Note: the PDK is modified. The flow below ran on ASAP7 with modified .lib files, in which the cells' delays, pin capacitances and power were randomly rescaled. The results are therefore not those of the original ASAP7. The other PDK files (.lef, .gds, wire RC) are unchanged.

$ cat config.mk
export PLATFORM = asap7
export DESIGN_NAME = cload_arbiter_flat
export DESIGN_NICKNAME = d
export VERILOG_FILES = /design/src/rtl/cload_arbiter_if.sv /design/src/rtl/cload_arbiter.sv /design/src/flat_wrapper.sv
export SDC_FILE = /design/constraint.sdc
export NUM_CORES = 1
export LEC_CHECK = 0
export ABC_AREA = 1
export BC_NLDM_LIB_FILES = /design/modified/asap7sc7p5t_AO_RVT_FF_nldm_211120.lib /design/modified/asap7sc7p5t_INVBUF_RVT_FF_nldm_220122.lib /design/modified/asap7sc7p5t_OA_RVT_FF_nldm_211120.lib /design/modified/asap7sc7p5t_SIMPLE_RVT_FF_nldm_211120.lib /design/modified/asap7sc7p5t_SEQ_RVT_FF_nldm_220123.lib
export BUFFER_PORTS_ARGS = -buffer_cell BUFx4_ASAP7_75t_R
export CAP_MARGIN = 15
export CORE_MARGIN = 1
export CORE_UTILIZATION = 37
export CORNER = BC
export DETAILED_ROUTE_END_ITERATION = 7
export PLACE_DENSITY_LB_ADDON = 0.25
export SYNTH_ARGS = -nofsm -noshare
export SYNTH_HDL_FRONTEND = slang
export SYNTH_SLANG_ARGS = --single-unit
$ cat constraint.sdc
# times in ps, capacitances in fF
create_clock -name clk -period 150 [get_ports clk]
set_input_delay 22.5 -clock clk [delete_from_list [all_inputs] [get_ports clk]]
set_output_delay 22.5 -clock clk [all_outputs]
set_load 2 [all_outputs]
$ cat src/rtl/cload_arbiter_if.sv
// Bundle of client-request, grant/done and counter-control signals around cload_arbiter.
// The slave side is the arbiter; the master side is the clients plus the counter instance.
interface cload_arbiter_if #(
  parameter int WIDTH = 4
);
  logic             req0;
  logic [WIDTH-1:0] start0;
  logic [WIDTH-1:0] end0;
  logic             req1;
  logic [WIDTH-1:0] start1;
  logic [WIDTH-1:0] end1;
  logic             gnt0;
  logic             gnt1;
  logic             done0;
  logic             done1;
  logic             busy;
  logic             ctr_load;
  logic [WIDTH-1:0] ctr_load_h;
  logic [WIDTH-1:0] ctr_count;

  modport master (
    output req0, start0, end0, req1, start1, end1, ctr_count,
    input  gnt0, gnt1, done0, done1, busy, ctr_load, ctr_load_h
  );

  modport slave (
    input  req0, start0, end0, req1, start1, end1, ctr_count,
    output gnt0, gnt1, done0, done1, busy, ctr_load, ctr_load_h
  );
endinterface

$ cat src/rtl/cload_arbiter.sv
// Two-requester round-robin arbiter that owns a shared loadable up-counter:
// loads the granted start value, waits for the count to hit the end value, then pulses done.
module cload_arbiter #(
  parameter int WIDTH = 4
) (
  input  logic          clk,
  input  logic          rst,
  cload_arbiter_if.slave bus
);

  typedef enum logic [1:0] {
    IDLE,
    LOAD,
    RUN,
    DONE
  } state_t;

  state_t           state;
  state_t           state_nxt;
  logic             owner;
  logic             owner_nxt;
  logic             rr_ptr;
  logic             rr_ptr_nxt;
  logic [WIDTH-1:0] end_q;
  logic [WIDTH-1:0] end_nxt;

  logic             gnt0_q,  gnt0_nxt;
  logic             gnt1_q,  gnt1_nxt;
  logic             done0_q, done0_nxt;
  logic             done1_q, done1_nxt;
  logic             busy_q,  busy_nxt;
  logic             load_q,  load_nxt;
  logic [WIDTH-1:0] load_h_q, load_h_nxt;

  logic             pick1;
  logic             owner_req;

  // rr_ptr set means requester 1 wins a tie; a lone request always wins.
  assign pick1     = bus.req1 & (~bus.req0 | rr_ptr);
  assign owner_req = owner ? bus.req1 : bus.req0;

  always_ff @(posedge clk) begin
    if (rst) begin
      state    <= IDLE;
      owner    <= 1'b0;
      rr_ptr   <= 1'b0;
      end_q    <= '0;
      gnt0_q   <= 1'b0;
      gnt1_q   <= 1'b0;
      done0_q  <= 1'b0;
      done1_q  <= 1'b0;
      busy_q   <= 1'b0;
      load_q   <= 1'b0;
      load_h_q <= '0;
    end else begin
      state    <= state_nxt;
      owner    <= owner_nxt;
      rr_ptr   <= rr_ptr_nxt;
      end_q    <= end_nxt;
      gnt0_q   <= gnt0_nxt;
      gnt1_q   <= gnt1_nxt;
      done0_q  <= done0_nxt;
      done1_q  <= done1_nxt;
      busy_q   <= busy_nxt;
      load_q   <= load_nxt;
      load_h_q <= load_h_nxt;
    end
  end

  always_comb begin
    state_nxt  = state;
    owner_nxt  = owner;
    rr_ptr_nxt = rr_ptr;
    end_nxt    = end_q;
    gnt0_nxt   = gnt0_q;
    gnt1_nxt   = gnt1_q;
    done0_nxt  = 1'b0;
    done1_nxt  = 1'b0;
    busy_nxt   = busy_q;
    load_nxt   = 1'b0;
    load_h_nxt = load_h_q;

    case (state)
      IDLE: begin
        if (bus.req0 || bus.req1) begin
          state_nxt  = LOAD;
          owner_nxt  = pick1;
          end_nxt    = pick1 ? bus.end1 : bus.end0;
          load_h_nxt = pick1 ? bus.start1 : bus.start0;
          load_nxt   = 1'b1;
          gnt0_nxt   = ~pick1;
          gnt1_nxt   = pick1;
          busy_nxt   = 1'b1;
        end
      end

      LOAD, RUN: begin
        // A dropped request aborts the run silently; it still counts as this requester's turn.
        if (!owner_req) begin
          state_nxt  = IDLE;
          gnt0_nxt   = 1'b0;
          gnt1_nxt   = 1'b0;
          busy_nxt   = 1'b0;
          rr_ptr_nxt = ~owner;
        end else if (state == LOAD) begin
          state_nxt = RUN;
        end else if (bus.ctr_count == end_q) begin
          state_nxt = DONE;
          done0_nxt = ~owner;
          done1_nxt = owner;
        end
      end

      DONE: begin
        state_nxt  = IDLE;
        gnt0_nxt   = 1'b0;
        gnt1_nxt   = 1'b0;
        busy_nxt   = 1'b0;
        rr_ptr_nxt = ~owner;
      end

      default: begin
        state_nxt = IDLE;
        gnt0_nxt  = 1'b0;
        gnt1_nxt  = 1'b0;
        busy_nxt  = 1'b0;
      end
    endcase
  end

  assign bus.gnt0       = gnt0_q;
  assign bus.gnt1       = gnt1_q;
  assign bus.done0      = done0_q;
  assign bus.done1      = done1_q;
  assign bus.busy       = busy_q;
  assign bus.ctr_load   = load_q;
  assign bus.ctr_load_h = load_h_q;

endmodule

$ cat src/flat_wrapper.sv
// flat-port wrapper written by rule: the top's interface ports become plain ports
module cload_arbiter_flat 
#(
  parameter int WIDTH = 4
)
  (clk, rst, bus_req0, bus_start0, bus_end0, bus_req1, bus_start1, bus_end1, bus_ctr_count, bus_gnt0, bus_gnt1, bus_done0, bus_done1, bus_busy, bus_ctr_load, bus_ctr_load_h);
  cload_arbiter_if #(.WIDTH(WIDTH)) bus_i ();
  input  logic clk;
  input  logic rst;
  input wire logic [$bits(bus_i.req0)-1:0] bus_req0;
  input wire logic [$bits(bus_i.start0)-1:0] bus_start0;
  input wire logic [$bits(bus_i.end0)-1:0] bus_end0;
  input wire logic [$bits(bus_i.req1)-1:0] bus_req1;
  input wire logic [$bits(bus_i.start1)-1:0] bus_start1;
  input wire logic [$bits(bus_i.end1)-1:0] bus_end1;
  input wire logic [$bits(bus_i.ctr_count)-1:0] bus_ctr_count;
  output wire logic [$bits(bus_i.gnt0)-1:0] bus_gnt0;
  output wire logic [$bits(bus_i.gnt1)-1:0] bus_gnt1;
  output wire logic [$bits(bus_i.done0)-1:0] bus_done0;
  output wire logic [$bits(bus_i.done1)-1:0] bus_done1;
  output wire logic [$bits(bus_i.busy)-1:0] bus_busy;
  output wire logic [$bits(bus_i.ctr_load)-1:0] bus_ctr_load;
  output wire logic [$bits(bus_i.ctr_load_h)-1:0] bus_ctr_load_h;
  assign bus_i.req0 = bus_req0;
  assign bus_i.start0 = bus_start0;
  assign bus_i.end0 = bus_end0;
  assign bus_i.req1 = bus_req1;
  assign bus_i.start1 = bus_start1;
  assign bus_i.end1 = bus_end1;
  assign bus_i.ctr_count = bus_ctr_count;
  assign bus_gnt0 = bus_i.gnt0;
  assign bus_gnt1 = bus_i.gnt1;
  assign bus_done0 = bus_i.done0;
  assign bus_done1 = bus_i.done1;
  assign bus_busy = bus_i.busy;
  assign bus_ctr_load = bus_i.ctr_load;
  assign bus_ctr_load_h = bus_i.ctr_load_h;
  cload_arbiter #(.WIDTH(WIDTH)) u_core (.clk(clk), .rst(rst), .bus(bus_i));
endmodule
$ cat asap7_excerpts/config.mk
# From asap7/config.mk (excerpt)
# A value set with ?= is a default, which the design's own settings replace.
export DONT_USE_CELLS          = *x1p*_ASAP7* *xp*_ASAP7*
export DONT_USE_CELLS          += SDF* ICG*
export MIN_ROUTING_LAYER       ?= M2
export MIN_CLK_ROUTING_LAYER   ?= M4
export MAX_ROUTING_LAYER       ?= M7
$ cat asap7_excerpts/tech.lef
# From asap7/lef/asap7_tech_1x_201209.lef (excerpt)
LAYER M1
  TYPE ROUTING ;
  DIRECTION VERTICAL ;
  PITCH 0.036 ;
  WIDTH 0.018 ;
END M1
LAYER M2
  TYPE ROUTING ;
  DIRECTION HORIZONTAL ;
  WIDTH 0.018 ;
  PITCH 0.045 0.036 ;
END M2
LAYER M3
  TYPE ROUTING ;
  DIRECTION VERTICAL ;
  PITCH 0.036 ;
  WIDTH 0.018 ;
END M3
LAYER M4
  TYPE ROUTING ;
  DIRECTION HORIZONTAL ;
  PITCH 0.048 ;
  WIDTH 0.024 ;
END M4
LAYER M5
  TYPE ROUTING ;
  DIRECTION VERTICAL ;
  PITCH 0.048 ;
  WIDTH 0.024 ;
END M5
LAYER M6
  TYPE ROUTING ;
  DIRECTION HORIZONTAL ;
  PITCH 0.064 ;
  WIDTH 0.032 ;
END M6
LAYER M7
  TYPE ROUTING ;
  DIRECTION VERTICAL ;
  PITCH 0.064 ;
  WIDTH 0.032 ;
  TYPE ROUTING ;
  DIRECTION VERTICAL ;
END M7
# From asap7/lef/asap7sc7p5t_28_R_1x_220121a.lef (excerpt)
SITE asap7sc7p5t
  CLASS CORE ;
  SIZE 0.054 BY 0.270 ;
END asap7sc7p5t
$ cat asap7_excerpts/setRC.tcl
# From asap7/setRC.tcl (excerpt)
# Resistance in kohm and capacitance in fF, per um of wire. Final timing uses extracted values instead.
set_layer_rc -layer M2 -resistance 4.62311E-02 -capacitance 1.84542E-01
set_layer_rc -layer M3 -resistance 3.63251E-02 -capacitance 1.53955E-01
set_layer_rc -layer M4 -resistance 2.03083E-02 -capacitance 1.89434E-01
set_layer_rc -layer M5 -resistance 1.93005E-02 -capacitance 1.71593E-01
set_layer_rc -layer M6 -resistance 1.18619E-02 -capacitance 1.76146E-01
set_layer_rc -layer M7 -resistance 1.25311E-02 -capacitance 1.47030E-01
set_wire_rc -signal -resistance 3.23151E-02 -capacitance 1.73323E-01
set_wire_rc -clock -resistance 5.13971E-02 -capacitance 1.44549E-01
$ cat asap7_excerpts/modified/cells.lib
/* modified .lib: these are not the original PDK's values */
/* An excerpt, not the whole library; the values are the modified ones that the flow read. Cells:
   for some kinds of gate, the type with the most total area after synthesis of the first run. It
   also covers part of the worst setup path after synthesis of the first run. Delay tables are given
   for some arcs of that path, cut to the rows and columns near its slews and loads. Further tables
   are examples, with their first few index points only. All files have the units and conditions of
   the first. Everything else is left out. */
/* /design/modified/asap7sc7p5t_AO_RVT_FF_nldm_211120.lib (modified) */
library (asap7sc7p5t_AO_RVT_FF_nldm_211120) {
  delay_model : table_lookup;
  capacitive_load_unit (1,ff);
  leakage_power_unit : "1pW";
  time_unit : "1ps";
  voltage_unit : "1V";
  nom_voltage : 0.77;
  lu_table_template (delay_template_7x7_x1) {
    variable_1 : input_net_transition;
    variable_2 : total_output_net_capacitance;
  }
  cell (AOI21x1_ASAP7_75t_R) {
    area : 0.11664;
    leakage_power () {
      value : 28.2774;
    }
    pin (Y) {
      direction : output;
      function : "(!A1 * !B) + (!A2 * !B)";
      max_capacitance : 23.04;
      timing () {
        related_pin : "A1";
        timing_sense : negative_unate;
        timing_type : combinational;
        cell_rise (delay_template_7x7_x1) {
          index_1 ("5, 10");
          index_2 ("0.36, 0.72");
          values ( \
            "6.02782, 7.07441", \
            "6.97743, 8.14092" \
          );
        }
      }
    }
    pin (A1) {
      direction : input;
      capacitance : 1.45055;
      rise_capacitance : 1.43124;
      fall_capacitance : 1.45055;
    }
    pin (A2) {
      direction : input;
      capacitance : 1.27503;
      rise_capacitance : 1.27394;
      fall_capacitance : 1.27503;
    }
    pin (B) {
      direction : input;
      capacitance : 1.4527;
      rise_capacitance : 1.4527;
      fall_capacitance : 1.44978;
    }
  }
}
/* /design/modified/asap7sc7p5t_INVBUF_RVT_FF_nldm_220122.lib (modified) */
library (asap7sc7p5t_INVBUF_RVT_FF_nldm_211120) {
  lu_table_template (delay_template_7x7_x1) {
    variable_1 : input_net_transition;
    variable_2 : total_output_net_capacitance;
  }
  cell (BUFx12f_ASAP7_75t_R) {
    area : 0.26244;
    leakage_power () {
      value : 292.242;
    }
    pin (Y) {
      direction : output;
      function : "A";
      max_capacitance : 368.64;
      timing () {
        related_pin : "A";
        timing_sense : positive_unate;
        timing_type : combinational;
        cell_fall (delay_template_7x7_x1) {
          index_1 ("40, 80");
          index_2 ("11.52, 23.04, 46.08");
          values ( \
            "15.9226, 18.0285, 21.675", \
            "20.2344, 22.4578, 26.214" \
          );
        }
      }
    }
    pin (A) {
      direction : input;
      capacitance : 2.5237;
      rise_capacitance : 2.5237;
      fall_capacitance : 2.519;
    }
  }
  cell (INVx1_ASAP7_75t_R) {
    area : 0.04374;
    leakage_power () {
      value : 25.4406;
    }
    pin (Y) {
      direction : output;
      function : "!A";
      max_capacitance : 46.08;
    }
    pin (A) {
      direction : input;
      capacitance : 0.758925;
      rise_capacitance : 0.758883;
      fall_capacitance : 0.758925;
    }
  }
  cell (INVx5_ASAP7_75t_R) {
    area : 0.10206;
    pin (Y) {
      direction : output;
      function : "!A";
      max_capacitance : 184.32;
      timing () {
        related_pin : "A";
        timing_sense : negative_unate;
        timing_type : combinational;
        cell_rise (delay_template_7x7_x1) {
          index_1 ("5, 10, 20");
          index_2 ("5.76, 11.52");
          values ( \
            "5.5635, 8.36453", \
            "7.04271, 9.84376", \
            "9.2342, 12.7883" \
          );
        }
      }
    }
    pin (A) {
      direction : input;
      capacitance : 3.58355;
      rise_capacitance : 3.58355;
      fall_capacitance : 3.57656;
    }
  }
}
/* /design/modified/asap7sc7p5t_OA_RVT_FF_nldm_211120.lib (modified) */
library (asap7sc7p5t_OA_RVT_FF_nldm_211120) {
  lu_table_template (delay_template_7x7_x1) {
    variable_1 : input_net_transition;
    variable_2 : total_output_net_capacitance;
  }
  power_lut_template (power_template_7x7_x1) {
    variable_1 : input_transition_time;
    variable_2 : total_output_net_capacitance;
  }
  cell (OA21x2_ASAP7_75t_R) {
    area : 0.10206;
    leakage_power () {
      value : 54.4608;
    }
    pin (Y) {
      direction : output;
      function : "(A1 * B) + (A2 * B)";
      max_capacitance : 92.16;
      timing () {
        related_pin : "A2";
        timing_sense : positive_unate;
        timing_type : combinational;
        cell_rise (delay_template_7x7_x1) {
          index_1 ("10, 20");
          index_2 ("1.44, 2.88");
          values ( \
            "11.7807, 13.5834", \
            "13.7163, 15.5144" \
          );
        }
      }
      internal_power () {
        related_pin : "B";
        when : "(!A1 * A2)";
        rise_power (power_template_7x7_x1) {
          index_1 ("5, 10, 20");
          index_2 ("1.44, 2.88");
          values ( \
            "0.320595, 0.335431", \
            "0.311883, 0.325735", \
            "0.304861, 0.314773" \
          );
        }
      }
    }
    pin (A1) {
      direction : input;
      capacitance : 0.890434;
      rise_capacitance : 0.878573;
      fall_capacitance : 0.890434;
    }
    pin (A2) {
      direction : input;
      capacitance : 0.933826;
      rise_capacitance : 0.933826;
      fall_capacitance : 0.933726;
    }
    pin (B) {
      direction : input;
      capacitance : 0.916302;
      rise_capacitance : 0.916302;
      fall_capacitance : 0.906123;
    }
  }
}
/* /design/modified/asap7sc7p5t_SIMPLE_RVT_FF_nldm_211120.lib (modified) */
library (asap7sc7p5t_SIMPLE_RVT_FF_nldm_250407) {
  lu_table_template (delay_template_7x7) {
    variable_1 : input_net_transition;
    variable_2 : total_output_net_capacitance;
  }
  power_lut_template (power_template_7x7) {
    variable_1 : input_transition_time;
    variable_2 : total_output_net_capacitance;
  }
  cell (AND2x4_ASAP7_75t_R) {
    area : 0.1458;
    pin (Y) {
      direction : output;
      function : "(A * B)";
      max_capacitance : 184.32;
      timing () {
        related_pin : "A";
        timing_sense : positive_unate;
        timing_type : combinational;
        cell_fall (delay_template_7x7) {
          index_1 ("20, 40, 80");
          index_2 ("2.88, 5.76, 11.52");
          values ( \
            "16.7681, 18.708, 22.034", \
            "21.215, 23.2438, 26.6389", \
            "27.5361, 29.7188, 33.2417" \
          );
        }
      }
    }
    pin (A) {
      direction : input;
      capacitance : 1.51191;
      rise_capacitance : 1.51191;
      fall_capacitance : 1.48161;
    }
    pin (B) {
      direction : input;
      capacitance : 1.45698;
      rise_capacitance : 1.4544;
      fall_capacitance : 1.45698;
    }
  }
  cell (AND3x1_ASAP7_75t_R) {
    area : 0.08748;
    cell_leakage_power : 27.7274;
    leakage_power () {
      value : 27.7274;
    }
    pin (Y) {
      direction : output;
      function : "(A * B * C)";
      max_capacitance : 46.08;
      internal_power () {
        related_pin : "C";
        rise_power (power_template_7x7) {
          index_1 ("5, 10");
          index_2 ("0.72, 1.44");
          values ( \
            "0.37661, 0.386837", \
            "0.365505, 0.375622" \
          );
        }
      }
    }
    pin (A) {
      direction : input;
      capacitance : 0.875451;
      rise_capacitance : 0.874245;
      fall_capacitance : 0.875451;
    }
    pin (B) {
      direction : input;
      capacitance : 0.820679;
      rise_capacitance : 0.820679;
      fall_capacitance : 0.80571;
    }
    pin (C) {
      direction : input;
      capacitance : 0.864859;
      rise_capacitance : 0.864859;
      fall_capacitance : 0.848861;
    }
  }
  cell (NAND2x1_ASAP7_75t_R) {
    area : 0.08748;
    cell_leakage_power : 28.4789;
    leakage_power () {
      value : 28.4789;
    }
    pin (Y) {
      direction : output;
      function : "(!A) + (!B)";
      max_capacitance : 46.08;
      timing () {
        related_pin : "A";
        timing_sense : negative_unate;
        timing_type : combinational;
        cell_rise (delay_template_7x7) {
          index_1 ("5, 10");
          index_2 ("0.72, 1.44, 2.88");
          values ( \
            "7.21209, 9.0742, 12.6938", \
            "8.7364, 10.6096, 14.2539" \
          );
        }
      }
    }
    pin (A) {
      direction : input;
      capacitance : 1.12214;
      rise_capacitance : 1.12214;
      fall_capacitance : 1.08712;
    }
    pin (B) {
      direction : input;
      capacitance : 1.12377;
      rise_capacitance : 1.1221;
      fall_capacitance : 1.12377;
    }
  }
  cell (NOR2x1_ASAP7_75t_R) {
    area : 0.08748;
    cell_leakage_power : 31.6523;
    leakage_power () {
      value : 31.6523;
    }
    pin (Y) {
      direction : output;
      function : "(!A * !B)";
      max_capacitance : 46.08;
    }
    pin (A) {
      direction : input;
      capacitance : 1.13302;
      rise_capacitance : 1.09486;
      fall_capacitance : 1.13302;
    }
    pin (B) {
      direction : input;
      capacitance : 1.14836;
      rise_capacitance : 1.14836;
      fall_capacitance : 1.14632;
    }
  }
  cell (NOR2x2_ASAP7_75t_R) {
    area : 0.1458;
    pin (Y) {
      direction : output;
      function : "(!A * !B)";
      max_capacitance : 92.16;
      timing () {
        related_pin : "B";
        timing_sense : negative_unate;
        timing_type : combinational;
        cell_fall (delay_template_7x7) {
          index_1 ("10, 20, 40");
          index_2 ("5.76, 11.52");
          values ( \
            "15.3813, 23.6495", \
            "19.0536, 27.4416", \
            "24.3608, 34.7556" \
          );
        }
      }
    }
    pin (A) {
      direction : input;
      capacitance : 2.19264;
      rise_capacitance : 2.12033;
      fall_capacitance : 2.19264;
    }
    pin (B) {
      direction : input;
      capacitance : 2.31564;
      rise_capacitance : 2.31564;
      fall_capacitance : 2.31125;
    }
  }
  cell (OR2x2_ASAP7_75t_R) {
    area : 0.08748;
    cell_leakage_power : 56.6035;
    leakage_power () {
      value : 56.6035;
    }
    pin (Y) {
      direction : output;
      function : "(A) + (B)";
      max_capacitance : 92.16;
      timing () {
        related_pin : "A";
        timing_sense : positive_unate;
        timing_type : combinational;
        cell_rise (delay_template_7x7) {
          index_1 ("5, 10");
          index_2 ("1.44, 2.88, 5.76");
          values ( \
            "15.8549, 18.4693, 23.0781", \
            "17.5873, 20.1949, 24.8123" \
          );
        }
      }
    }
    pin (A) {
      direction : input;
      capacitance : 0.671719;
      rise_capacitance : 0.656968;
      fall_capacitance : 0.671719;
    }
    pin (B) {
      direction : input;
      capacitance : 0.669289;
      rise_capacitance : 0.669289;
      fall_capacitance : 0.668621;
    }
  }
  cell (XOR2x2_ASAP7_75t_R) {
    area : 0.16038;
    cell_leakage_power : 85.1688;
    leakage_power () {
      value : 85.1688;
    }
    pin (Y) {
      direction : output;
      function : "(A * !B) + (!A * B)";
      max_capacitance : 92.16;
      timing () {
        related_pin : "A";
        timing_sense : non_unate;
        timing_type : combinational;
        cell_rise (delay_template_7x7) {
          index_1 ("5, 10, 20");
          index_2 ("1.44, 2.88");
          values ( \
            "25.818, 28.7075", \
            "27.458, 30.3521", \
            "30.3102, 33.2067" \
          );
        }
      }
    }
    pin (A) {
      direction : input;
      capacitance : 1.06553;
      rise_capacitance : 0.983029;
      fall_capacitance : 1.06553;
    }
    pin (B) {
      direction : input;
      capacitance : 1.15746;
      rise_capacitance : 1.15746;
      fall_capacitance : 1.15046;
    }
  }
}
/* /design/modified/asap7sc7p5t_SEQ_RVT_FF_nldm_220123.lib (modified) */
library (asap7sc7p5t_SEQ_RVT_FF_nldm_220123) {
  lu_table_template (delay_template_7x7) {
    variable_1 : input_net_transition;
    variable_2 : total_output_net_capacitance;
  }
  power_lut_template (passive_power_template_7x1) {
    variable_1 : input_transition_time;
  }
  cell (DFFHQNx1_ASAP7_75t_R) {
    area : 0.2916;
    leakage_power () {
      value : 70.8281;
    }
    pin (QN) {
      direction : output;
      function : "IQN";
      max_capacitance : 46.08;
      timing () {
        related_pin : "CLK";
        timing_sense : non_unate;
        timing_type : rising_edge;
        cell_fall (delay_template_7x7) {
          index_1 ("5, 10");
          index_2 ("2.88, 5.76");
          values ( \
            "33.2524, 40.3404", \
            "34.476, 41.5632" \
          );
        }
      }
    }
    pin (CLK) {
      direction : input;
      capacitance : 0.621192;
      rise_capacitance : 0.615764;
      fall_capacitance : 0.621192;
      internal_power () {
        when : "(!D * !QN)";
        fall_power (passive_power_template_7x1) {
          index_1 ("5, 10, 20");
          values ( \
            "1.08031, 1.07159, 1.06383" \
          );
        }
      }
    }
    pin (D) {
      direction : input;
      capacitance : 0.739406;
      rise_capacitance : 0.739406;
      fall_capacitance : 0.736915;
    }
    ff (IQN,IQNN) {
      clocked_on : "CLK";
      next_state : "!D";
    }
  }
}
# results with the modified .lib
======== Yosys cells after proc, flatten, opt, wreduce, memory -nomap -nowiden ========
Cells that the tools add are included.
Widths: inputs -> output; s select.
cells by class
  equality and inequality tests ........... 7
  muxes and demuxes ....................... 18
  bitwise operators ....................... 9
  reductions and logical operators ........ 10
operator list
  kind                number
  $pmux 1 s3          3
  $mux 2              4
  $mux 4              2
  $reduce_and 2->1    4
  $mux 1              7
  $not 1->1           7
  $pmux 2 s3          1
  $reduce_or 5->1     1
  $eq 2x2->1 const B  2
  $eq 4x4->1          1
  $ne 4x4->1 const B  1
  $reduce_or 2->1     2
  $eq 2x1->1 const B  1
  $logic_not 2->1     1
  $ne 2x1->1 const B  1
  $ne 2x2->1 const B  1
  $pmux 1 s2          1
  $reduce_bool 2->1   1
  $and 1x1->1         1
  $logic_or 1x1->1    1
  $or 1x1->1          1
storage, ports and cells
  bits in registers ....................... 18
  input bits .............................. 24
  output and inout bits ................... 10
  word-level logic and storage cells ...... 55

======== Logic depth before layout (Yosys ltp) ========
Gate-level depths: netlist of the first run.
  depth in word-level cells ............... 6
  mapped depth ............................ 7
  depth with buffers taken out ............ 6

======== Least setup slack after synthesis of the first run ========
Ideal clock, no wire load.
  kind .................................... register -> register
  start ................................... register u_core.state[1]
  end ..................................... register u_core.end_q[0]
  library setup time ...................... 11.9 ps
  arrival ................................. 120.0 ps
  data required time ...................... 138.1 ps
  setup slack ............................. 18.1 ps
  cell stages (with the launch flop) ...... 7
  buffers on the path ..................... 1
  period minus slack after synthesis ...... 131.9 ps
  cells stage by stage .................... DFFHQNx1 AND2x4 INVx5 NOR2x2 BUFx12f NOR2x1 OA21x2
on the way
  cells in the longest elaborated chain, start to end .. 2
RTL lines
  what                        line                 source
  start: declaration          cload_arbiter.sv:18  state_t state;
  start signal: assignment    cload_arbiter.sv:56  state <= state_nxt;
  $logic_not 2->1             cload_arbiter.sv:83  case (state)
  $reduce_and 2->1 (no line)  -
  end signal: assignment      cload_arbiter.sv:59  end_q <= end_nxt;
  end: declaration            cload_arbiter.sv:24  logic [WIDTH-1:0] end_q;
No other way between the ends.
A chain may end at the register's enable or synchronous reset.

======== Worst setup path in the final report of the first run ========
  start ................................... register u_core.rr_ptr
  end ..................................... register u_core.end_q[2]
on the way
  cells in the longest elaborated chain, start to end .. 3
RTL lines
  what                      line                 source
  start: declaration        cload_arbiter.sv:22  logic rr_ptr;
  start signal: assignment  cload_arbiter.sv:58  rr_ptr <= rr_ptr_nxt;
  $or 1x1->1                cload_arbiter.sv:39  assign pick1 = bus.req1 & (~bus.req0 | rr_ptr);
  $and 1x1->1               cload_arbiter.sv:39
  $mux 4                    cload_arbiter.sv:88  end_nxt = pick1 ? bus.end1 : bus.end0;
No other way between the ends.

======== Cells and area after synthesis of the first run, for the excerpt's cell types ========
cells by type
  library cell     number  area (sq um)
  DFFHQNx1         18      5.249
  OA21x2           17      1.735
  AND3x1           12      1.050
  NOR2x1           10      0.875
  NAND2x1          8       0.700
  INVx1            15      0.656
  XOR2x2           4       0.642
  AOI21x1          4       0.467
  NOR2x2           3       0.437
  BUFx12f          1       0.262
  AND2x4           1       0.146
  INVx5            1       0.102
  OR2x2            1       0.087
  other types (8)  24      2.522
  all cells        119     14.930

======== Slew, load and delay along the worst setup path after synthesis of the first run ========
Ideal clock, no wire load.
launch
  kind .................................... register -> register
  launch clock arrival .................... 0.0 ps
arcs
  library cell  pins       edge in and out  slew at the input (ps)  output load (fF)  arc delay (ps)
  DFFHQNx1      CLK -> QN  rise -> fall     0.0                     3.77              34.2
  AND2x4        A -> Y     fall -> fall     23.1                    4.66              18.7
  INVx5         A -> Y     fall -> rise     8.3                     7.94              7.6
  NOR2x2        B -> Y     rise -> fall     10.6                    10.91             23.0
  BUFx12f       A -> Y     fall -> fall     40.1                    13.06             16.2
  NOR2x1        B -> Y     fall -> rise     7.7                     0.93              8.9
  OA21x2        A2 -> Y    rise -> rise     12.8                    0.74              11.4
at the end point
  arrival ................................. 120.0 ps
  data required time ...................... 138.1 ps
  setup slack ............................. 18.1 ps

# results with the modified .lib
==> summary.txt, run 1 <==
Outcome
  – Status: finished, final reports clean

Place
  – Port Buf Inserts: 33
  – Final Wtd Congestion: 0.465
  – Post-DP HPWL: 214 µm

Cells and area
  – Area grow syn2layout: 32.2%
  – Fin nets: 180
  – Share of cells above drive strength 1: 0.535
  – Most frequent cells in the layout: BUFx4 (33), DFFHQNx1 (18), OA21x2 (17)
  – Antenna Cells: 0
  – FILL cells: 223
  – Most common cell after layout, fill and taps aside: BUFx4

Pwr
  – Cell Pwr Density: 37700 nW/µm²
  – Worst IR Drop VDD: 8.00 mV
  – Leakage: 6.37 nW

Clock tree
  – Clk pin slew, worst setup/hold paths: 19 ps
  – Cts hold-fix bufs: 0
  – Post-cts sizing count: 0
  – Clk sinks: 18
  – Post-CTS setup buffer count: 0
  – Root Driver: BUFx2
  – Htree depth: 1
  – Clk Latency, worst-skew pair: 23 ps
  – CTS tree: done
  – Total CTS buffers: 3
  – Clock buffer depth: 2

Synthesis
  – Synth Instances: 119
  – Post-synth cell types: 21
  – Yosys synthesis warning count: 1
  – Mapped Avg Cell Area: 0.125 µm²
  – Cell Area, Synth: 14.9 µm²
  – Flops & latches, synth: 18
  – Seq/Total Area, Yosys: 0.352
  – Syn nets: 143

Timing
  – Final count of pins violating max slew: 0
  – Final hold viol count: 0
  – Tightest Pin Transition: 41.0 ps
  – Unrepaired setup endpoints after global routing: no
  – # setup viols final: 0
  – FMAX: 7850 MHz
  – Hold slack: 5.65 ps
  – Setup_tns: 0 ps
  – Final period utilization: 0.849
  – Slew headroom: 0.872
  – Fin crit period: 127 ps
  – Clock Skew: 1.88 ps

Floorplan
  – I/O pins: 34
  – Initial Util: 0.381
  – Chip height: 8.35 µm
  – FP Rows: 23
  – Core box area: 39.2 µm²
  – Die span in x: 8.35 µm
  – Die ar.: 69.8 µm²

Drt
  – M3 wire len: 113 µm
  – Routed len/inst: 1.26 µm
  – Top sig layer: M5
  – M4 WL: 19 µm
  – Drc violations: 0
  – Starting DRT DRC Count: 16
  – Via count: 1018
  – First drt pass iteration count: 2
  – Antenna Violating Nets Remaining: 0
  – Number of vias per cell: 5.06
  – Post-Route WL: 254 µm
  – M2 WL: 102 µm

Setup path
  – Startpoint Class: flop
  – Worst r2r path cells: 5
  – Critical path, cell by cell: NAND2x2 -> NAND2x2 -> AND2x2 -> OA21x2 -> OA21x2
  – Reg2reg end: u_core.end_q[2]
  – Critical path buffers and inverters: 0
  – Crit path to: u_core.end_q[2]
  – Reg2Reg Launch Point: u_core.rr_ptr
  – Req. time, crit path: 172 ps
  – Setup crit end kind: flop
  – Crit-path slowest cell: DFFHQNx1
  – CP Depth: 5
  – Critical Path Source: u_core.rr_ptr
  – Max incr delay on CP: 37 ps
  – Crit path arrival time: 149 ps
  – Worst R2R Setup Slack: 23 ps
  – Crit-path max FO: 10
  – Critical path class: flop to flop
  – Largest delay share family, worst path: simple AND/OR/NAND/NOR gates

Flow run
  – Max_cap viols: 0

Worst hold path
  – Hold Crit Class: input port to flop

Global route
  – Grt ovf: 0
  – First-pass GRT wire length: 427 µm
  – Number of global-route vias before repair: 1056
  – Global-route usage over all layers: 0.0491
  – Largest net degree at the start of global routing: 14
[report_power, final]
group,leakage (nW),internal [mW],total [mW],switching (mW)
Sequential,1.37,0.322,0.340,0.0184
Clock,0.146,0.0586,0.125,0.0666
Combinational,4.86,0.154,0.278,0.125
[worst reg2reg max path: cells and delay by family, from the launching register on]
kind / cells / stage delay, ps
flip-flops: 1 / 37
AND/OR/NAND/NOR: 3 / 65
AO/OA/AOI/OAI: 2 / 23
[cell usage after synthesis (all sizes together)]
| cell type | number | share of area |
|---|---|---|
| NOR2 | 13 | 0.088 |
| INV | 16 | 0.051 |
| XOR2 | 4 | 0.043 |
| AND3 | 12 | 0.070 |
| OA211 | 1 | 0.0078 |
| OAI21 | 5 | 0.039 |
| OR2 | 1 | 0.0059 |
| AOI21 | 4 | 0.031 |
| DFFHQN | 18 | 0.35 |
| OA21 | 17 | 0.12 |
| BUF | 5 | 0.041 |
| NAND2 | 11 | 0.076 |
| AND2 | 11 | 0.068 |
| XNOR2 | 1 | 0.011 |
[layout make-up]
type	instances	area (µm²)	share of cell area
clock buffer	4	0.365	0.0185
inverter	16	0.758	0.0384
multi-input combinational	80	8.31	0.421
sequential	18	5.25	0.266
tap	46	1.34	0.0679
timing repair buffer	37	3.72	0.188
[cells by family (layout without fill, tap and decap cells)]
family,Yosys count,after routing,synth area share
AND/OR/NAND/NOR,48,48,0.309
AO/OA/AOI/OAI,27,27,0.194
buffers and inverters,21,57,0.0918
flip-flops,18,18,0.352
XOR/XNOR,5,5,0.0537
[metrics by stage]
step	worst slack [ps]	power, mW	utilization	cell area (µm²)	cells
finish	22.6	0.743	0.503	19.7	201
global route	18.4	0.762	0.503	19.7	201
CTS	23.0	0.748	0.503	19.7	201
detailed placement	20.5	0.630	0.494	19.4	197
global placement	22.4	0.629	0.494	19.4	197
floorplan	18.1	0.577	-	14.9	119
[layer usage]
layer	vias up	track usage
M7	-	0
M6	0	0
M5	0	0.0311
M4	20	0.0242
M3	43	0.0919
M2	508	0.0961
M1	447	-
[worst min-delay path by stage]
stage,startpoint,cells past startpoint,endpoint,slack [ps]
2_1_floorplan,rst,2,u_core.bus.gnt0,31
3_3_place_gp,rst,2,u_core.owner,33
3_5_place_dp,rst,2,u_core.owner,33
4_1_cts,rst,2,u_core.owner,6
5_1_grt,rst,2,u_core.bus.gnt1,5
6_report,rst,2,u_core.bus.gnt0,6
(Power assumes the default switching activity.)
==> run 2: changes to the inputs <==
==> constraint.sdc (replaced) <==
# times in ps, capacitances in fF
create_clock -name clk -period 126 [get_ports clk]
set_input_delay 18.9 -clock clk [delete_from_list [all_inputs] [get_ports clk]]
set_output_delay 18.9 -clock clk [all_outputs]
set_load 2 [all_outputs]
# results with the modified .lib
==> run 2 against run 1 <==
Net effect: sequential power rose by 19%; maximum frequency up 5.9%; largest power group unchanged; via count is 0.29% higher; non-clock buffer count increased by 3; flip-flop and latch count did not move; highest routed layer unchanged; worst hold slack got worse by 3.1 ps; final cell count up 1.5%.
==> summary.txt, run 2 (synthesis results as in run 1) <==
Cells and area
  – FILL cells: 213 (-4.5%)
  – Antenna Cells: 0 (unchanged)
  – Fin nets: 183 (+1.7%)
  – Most frequent cells in the layout: BUFx4 (33), DFFHQNx1 (18), OA21x2 (17)
  – Post-route cell area: 20.1 µm² (+1.6%)
  – Most common cell after layout, fill and taps aside: BUFx4
  – Final core occ: 0.511 (+0.00817)
  – Area grow syn2layout: 34.4%
  – Share of cells above drive strength 1: 0.544 (+0.00882)

Worst hold path
  – Hold wc startpoint: rst
  – Hold Crit Class: input port to flop
  – Worst hold stages: 2 (unchanged)
  – Worst hold endpoint: u_core.bus.gnt0

Drt
  – Via count: 1021 (+0.29%)
  – Starting DRT DRC Count: 9 (-7)
  – Antenna Violating Nets Remaining: 0 (unchanged)
  – Routed len/inst: 1.21 µm (-4.2%)
  – First drt pass iteration count: 2 (unchanged)
  – Number of vias per cell: 5.00 (-1.2%)
  – Drc violations: 0 (unchanged)
  – Post-Route WL: 247 µm (-2.8%)

Clock tree
  – Clk pin slew, worst setup/hold paths: 18 ps (about the same)
  – Clk Latency, worst-skew pair: 24 ps (about the same)
  – Clk sinks: 18 (unchanged)
  – Cts hold-fix bufs: 0 (unchanged)
  – Root Driver: BUFx2
  – Htree depth: 1 (unchanged)
  – CTS tree: done
  – Post-CTS setup buffer count: 0 (unchanged)
  – Clock buffer depth: 2 (unchanged)
  – Post-cts sizing count: 0 (unchanged)
  – Total CTS buffers: 3 (unchanged)

Timing
  – Tightest Pin Transition: 35.7 ps (-5.24 ps)
  – # setup viols final: 0 (unchanged)
  – Slew headroom: 0.888 (+0.0164)
  – Setup_tns: 0 ps (unchanged)
  – Unrepaired setup endpoints after global routing: no
  – Fin crit period: 120 ps (-7.13 ps)
  – PnR worst setup slack: 5.78 ps (-16.9 ps)
  – FMAX: 8320 MHz (+5.9%)
  – Hold slack: 2.56 ps (-3.09 ps)
  – Final hold viol count: 0 (unchanged)
  – Final count of pins violating max slew: 0 (unchanged)
  – Clock Skew: 2.31 ps (+0.429 ps)
  – Final period utilization: 0.954 (+0.105)

Floorplan
  – Chip height: 8.35 µm (unchanged)
  – Initial Util: 0.381 (unchanged)
  – Core box area: 39.2 µm² (unchanged)
  – Die ar.: 69.8 µm² (unchanged)
  – I/O pins: 34 (unchanged)
  – Die span in x: 8.35 µm (unchanged)
  – FP Rows: 23 (unchanged)

Pwr
  – Worst IR Drop VDD: 11.2 mV (+39%)
  – Cell Pwr Density: 44500 nW/µm² (+18%)
  – Leakage: 6.53 nW (+2.4%)

Place
  – Port Buf Inserts: 33 (unchanged)
  – Post-DP HPWL: 213 µm (-0.28%)
  – Final Wtd Congestion: 0.471 (+1.3%)
  – DP Worst Slack: 4.09 ps (-16.4 ps)
  – Placed Area: 19.7 µm² (+1.7%)

Outcome
  – Status: finished, final reports clean

Setup path
  – Setup crit end kind: flop
  – Reg2Reg Launch Point: u_core.state[1]
  – Crit-path max FO: 13 (+3)
  – Worst r2r path cells: 6 (+1)
  – Crit path arrival time: 139 ps (-11 ps)
  – Req. time, crit path: 144 ps (-28 ps)
  – Worst R2R Setup Slack: 6 ps (-17 ps)
  – Startpoint Class: flop
  – Critical path class: flop to flop
  – Reg2reg end: u_core.bus.ctr_load_h[0]

Global route
  – Global-route usage over all layers: 0.0484 (-0.000632)
  – Largest net degree at the start of global routing: 14 (unchanged)
  – Grt ovf: 0 (unchanged)
  – Number of global-route vias before repair: 1053 (-0.28%)
  – First-pass GRT wire length: 415 µm (-2.8%)

Flow run
  – Max_cap viols: 0 (unchanged)
==> run 2: cell type report <==
class                      instances  area, µm²  share of cell area
timing repair buffer              40       4.04               0.201
multi-input combinational         80       8.31               0.414
tap                               46       1.34              0.0669
clock buffer                       4      0.365              0.0182
sequential                        18       5.25               0.262
inverter                          16      0.758              0.0378
==> run 2: worst max-delay path by stage <==
stage | from | slack [ps] | to
finish | u_core.state[1] | 6 | u_core.bus.ctr_load_h[0]
global route | u_core.state[1] | 2 | u_core.end_q[1]
CTS | u_core.state[1] | 6 | u_core.end_q[1]
detailed placement | u_core.state[1] | 4 | u_core.bus.ctr_load_h[2]
global placement | u_core.state[1] | 5 | u_core.bus.ctr_load_h[2]
floorplan | u_core.state[1] | -6 | u_core.end_q[0]
==> run 2: through the flow <==
| stage | total power, mW | cells |
|---|---|---|
| after floorplan | 0.687 | 119 |
| after global placement | 0.757 | 200 |
| after detailed placement | 0.759 | 200 |
| after CTS | 0.899 | 204 |
| after global routing | 0.914 | 204 |
| final | 0.893 | 204 |
==> run 2: report_power, final <==
part | switching [mW] | internal [mW]
clock network | 0.0783 | 0.0697
logic | 0.150 | 0.191
registers | 0.0222 | 0.383
total | 0.250 | 0.643
==> run 2: per-layer routing <==
| metal | global-route usage | wire (µm) | share of wire |
|---|---|---|---|
| M6 | 0 | 0 | 0 |
| M5 | 0.0343 | 21 | 0.085 |
| M3 | 0.0844 | 103 | 0.42 |
| M4 | 0.0254 | 25 | 0.10 |
| M7 | 0 | 0 | 0 |
| M2 | 0.0978 | 97 | 0.39 |
==> run 2: worst max-delay path, cell delays in order (launching register included) <==
cell	delay [ps]
DFFHQNx1	39
AND2x4	19
INVx5	8
NOR2x2	10
BUFx6f	14
NOR2x1	11
OA21x2	12
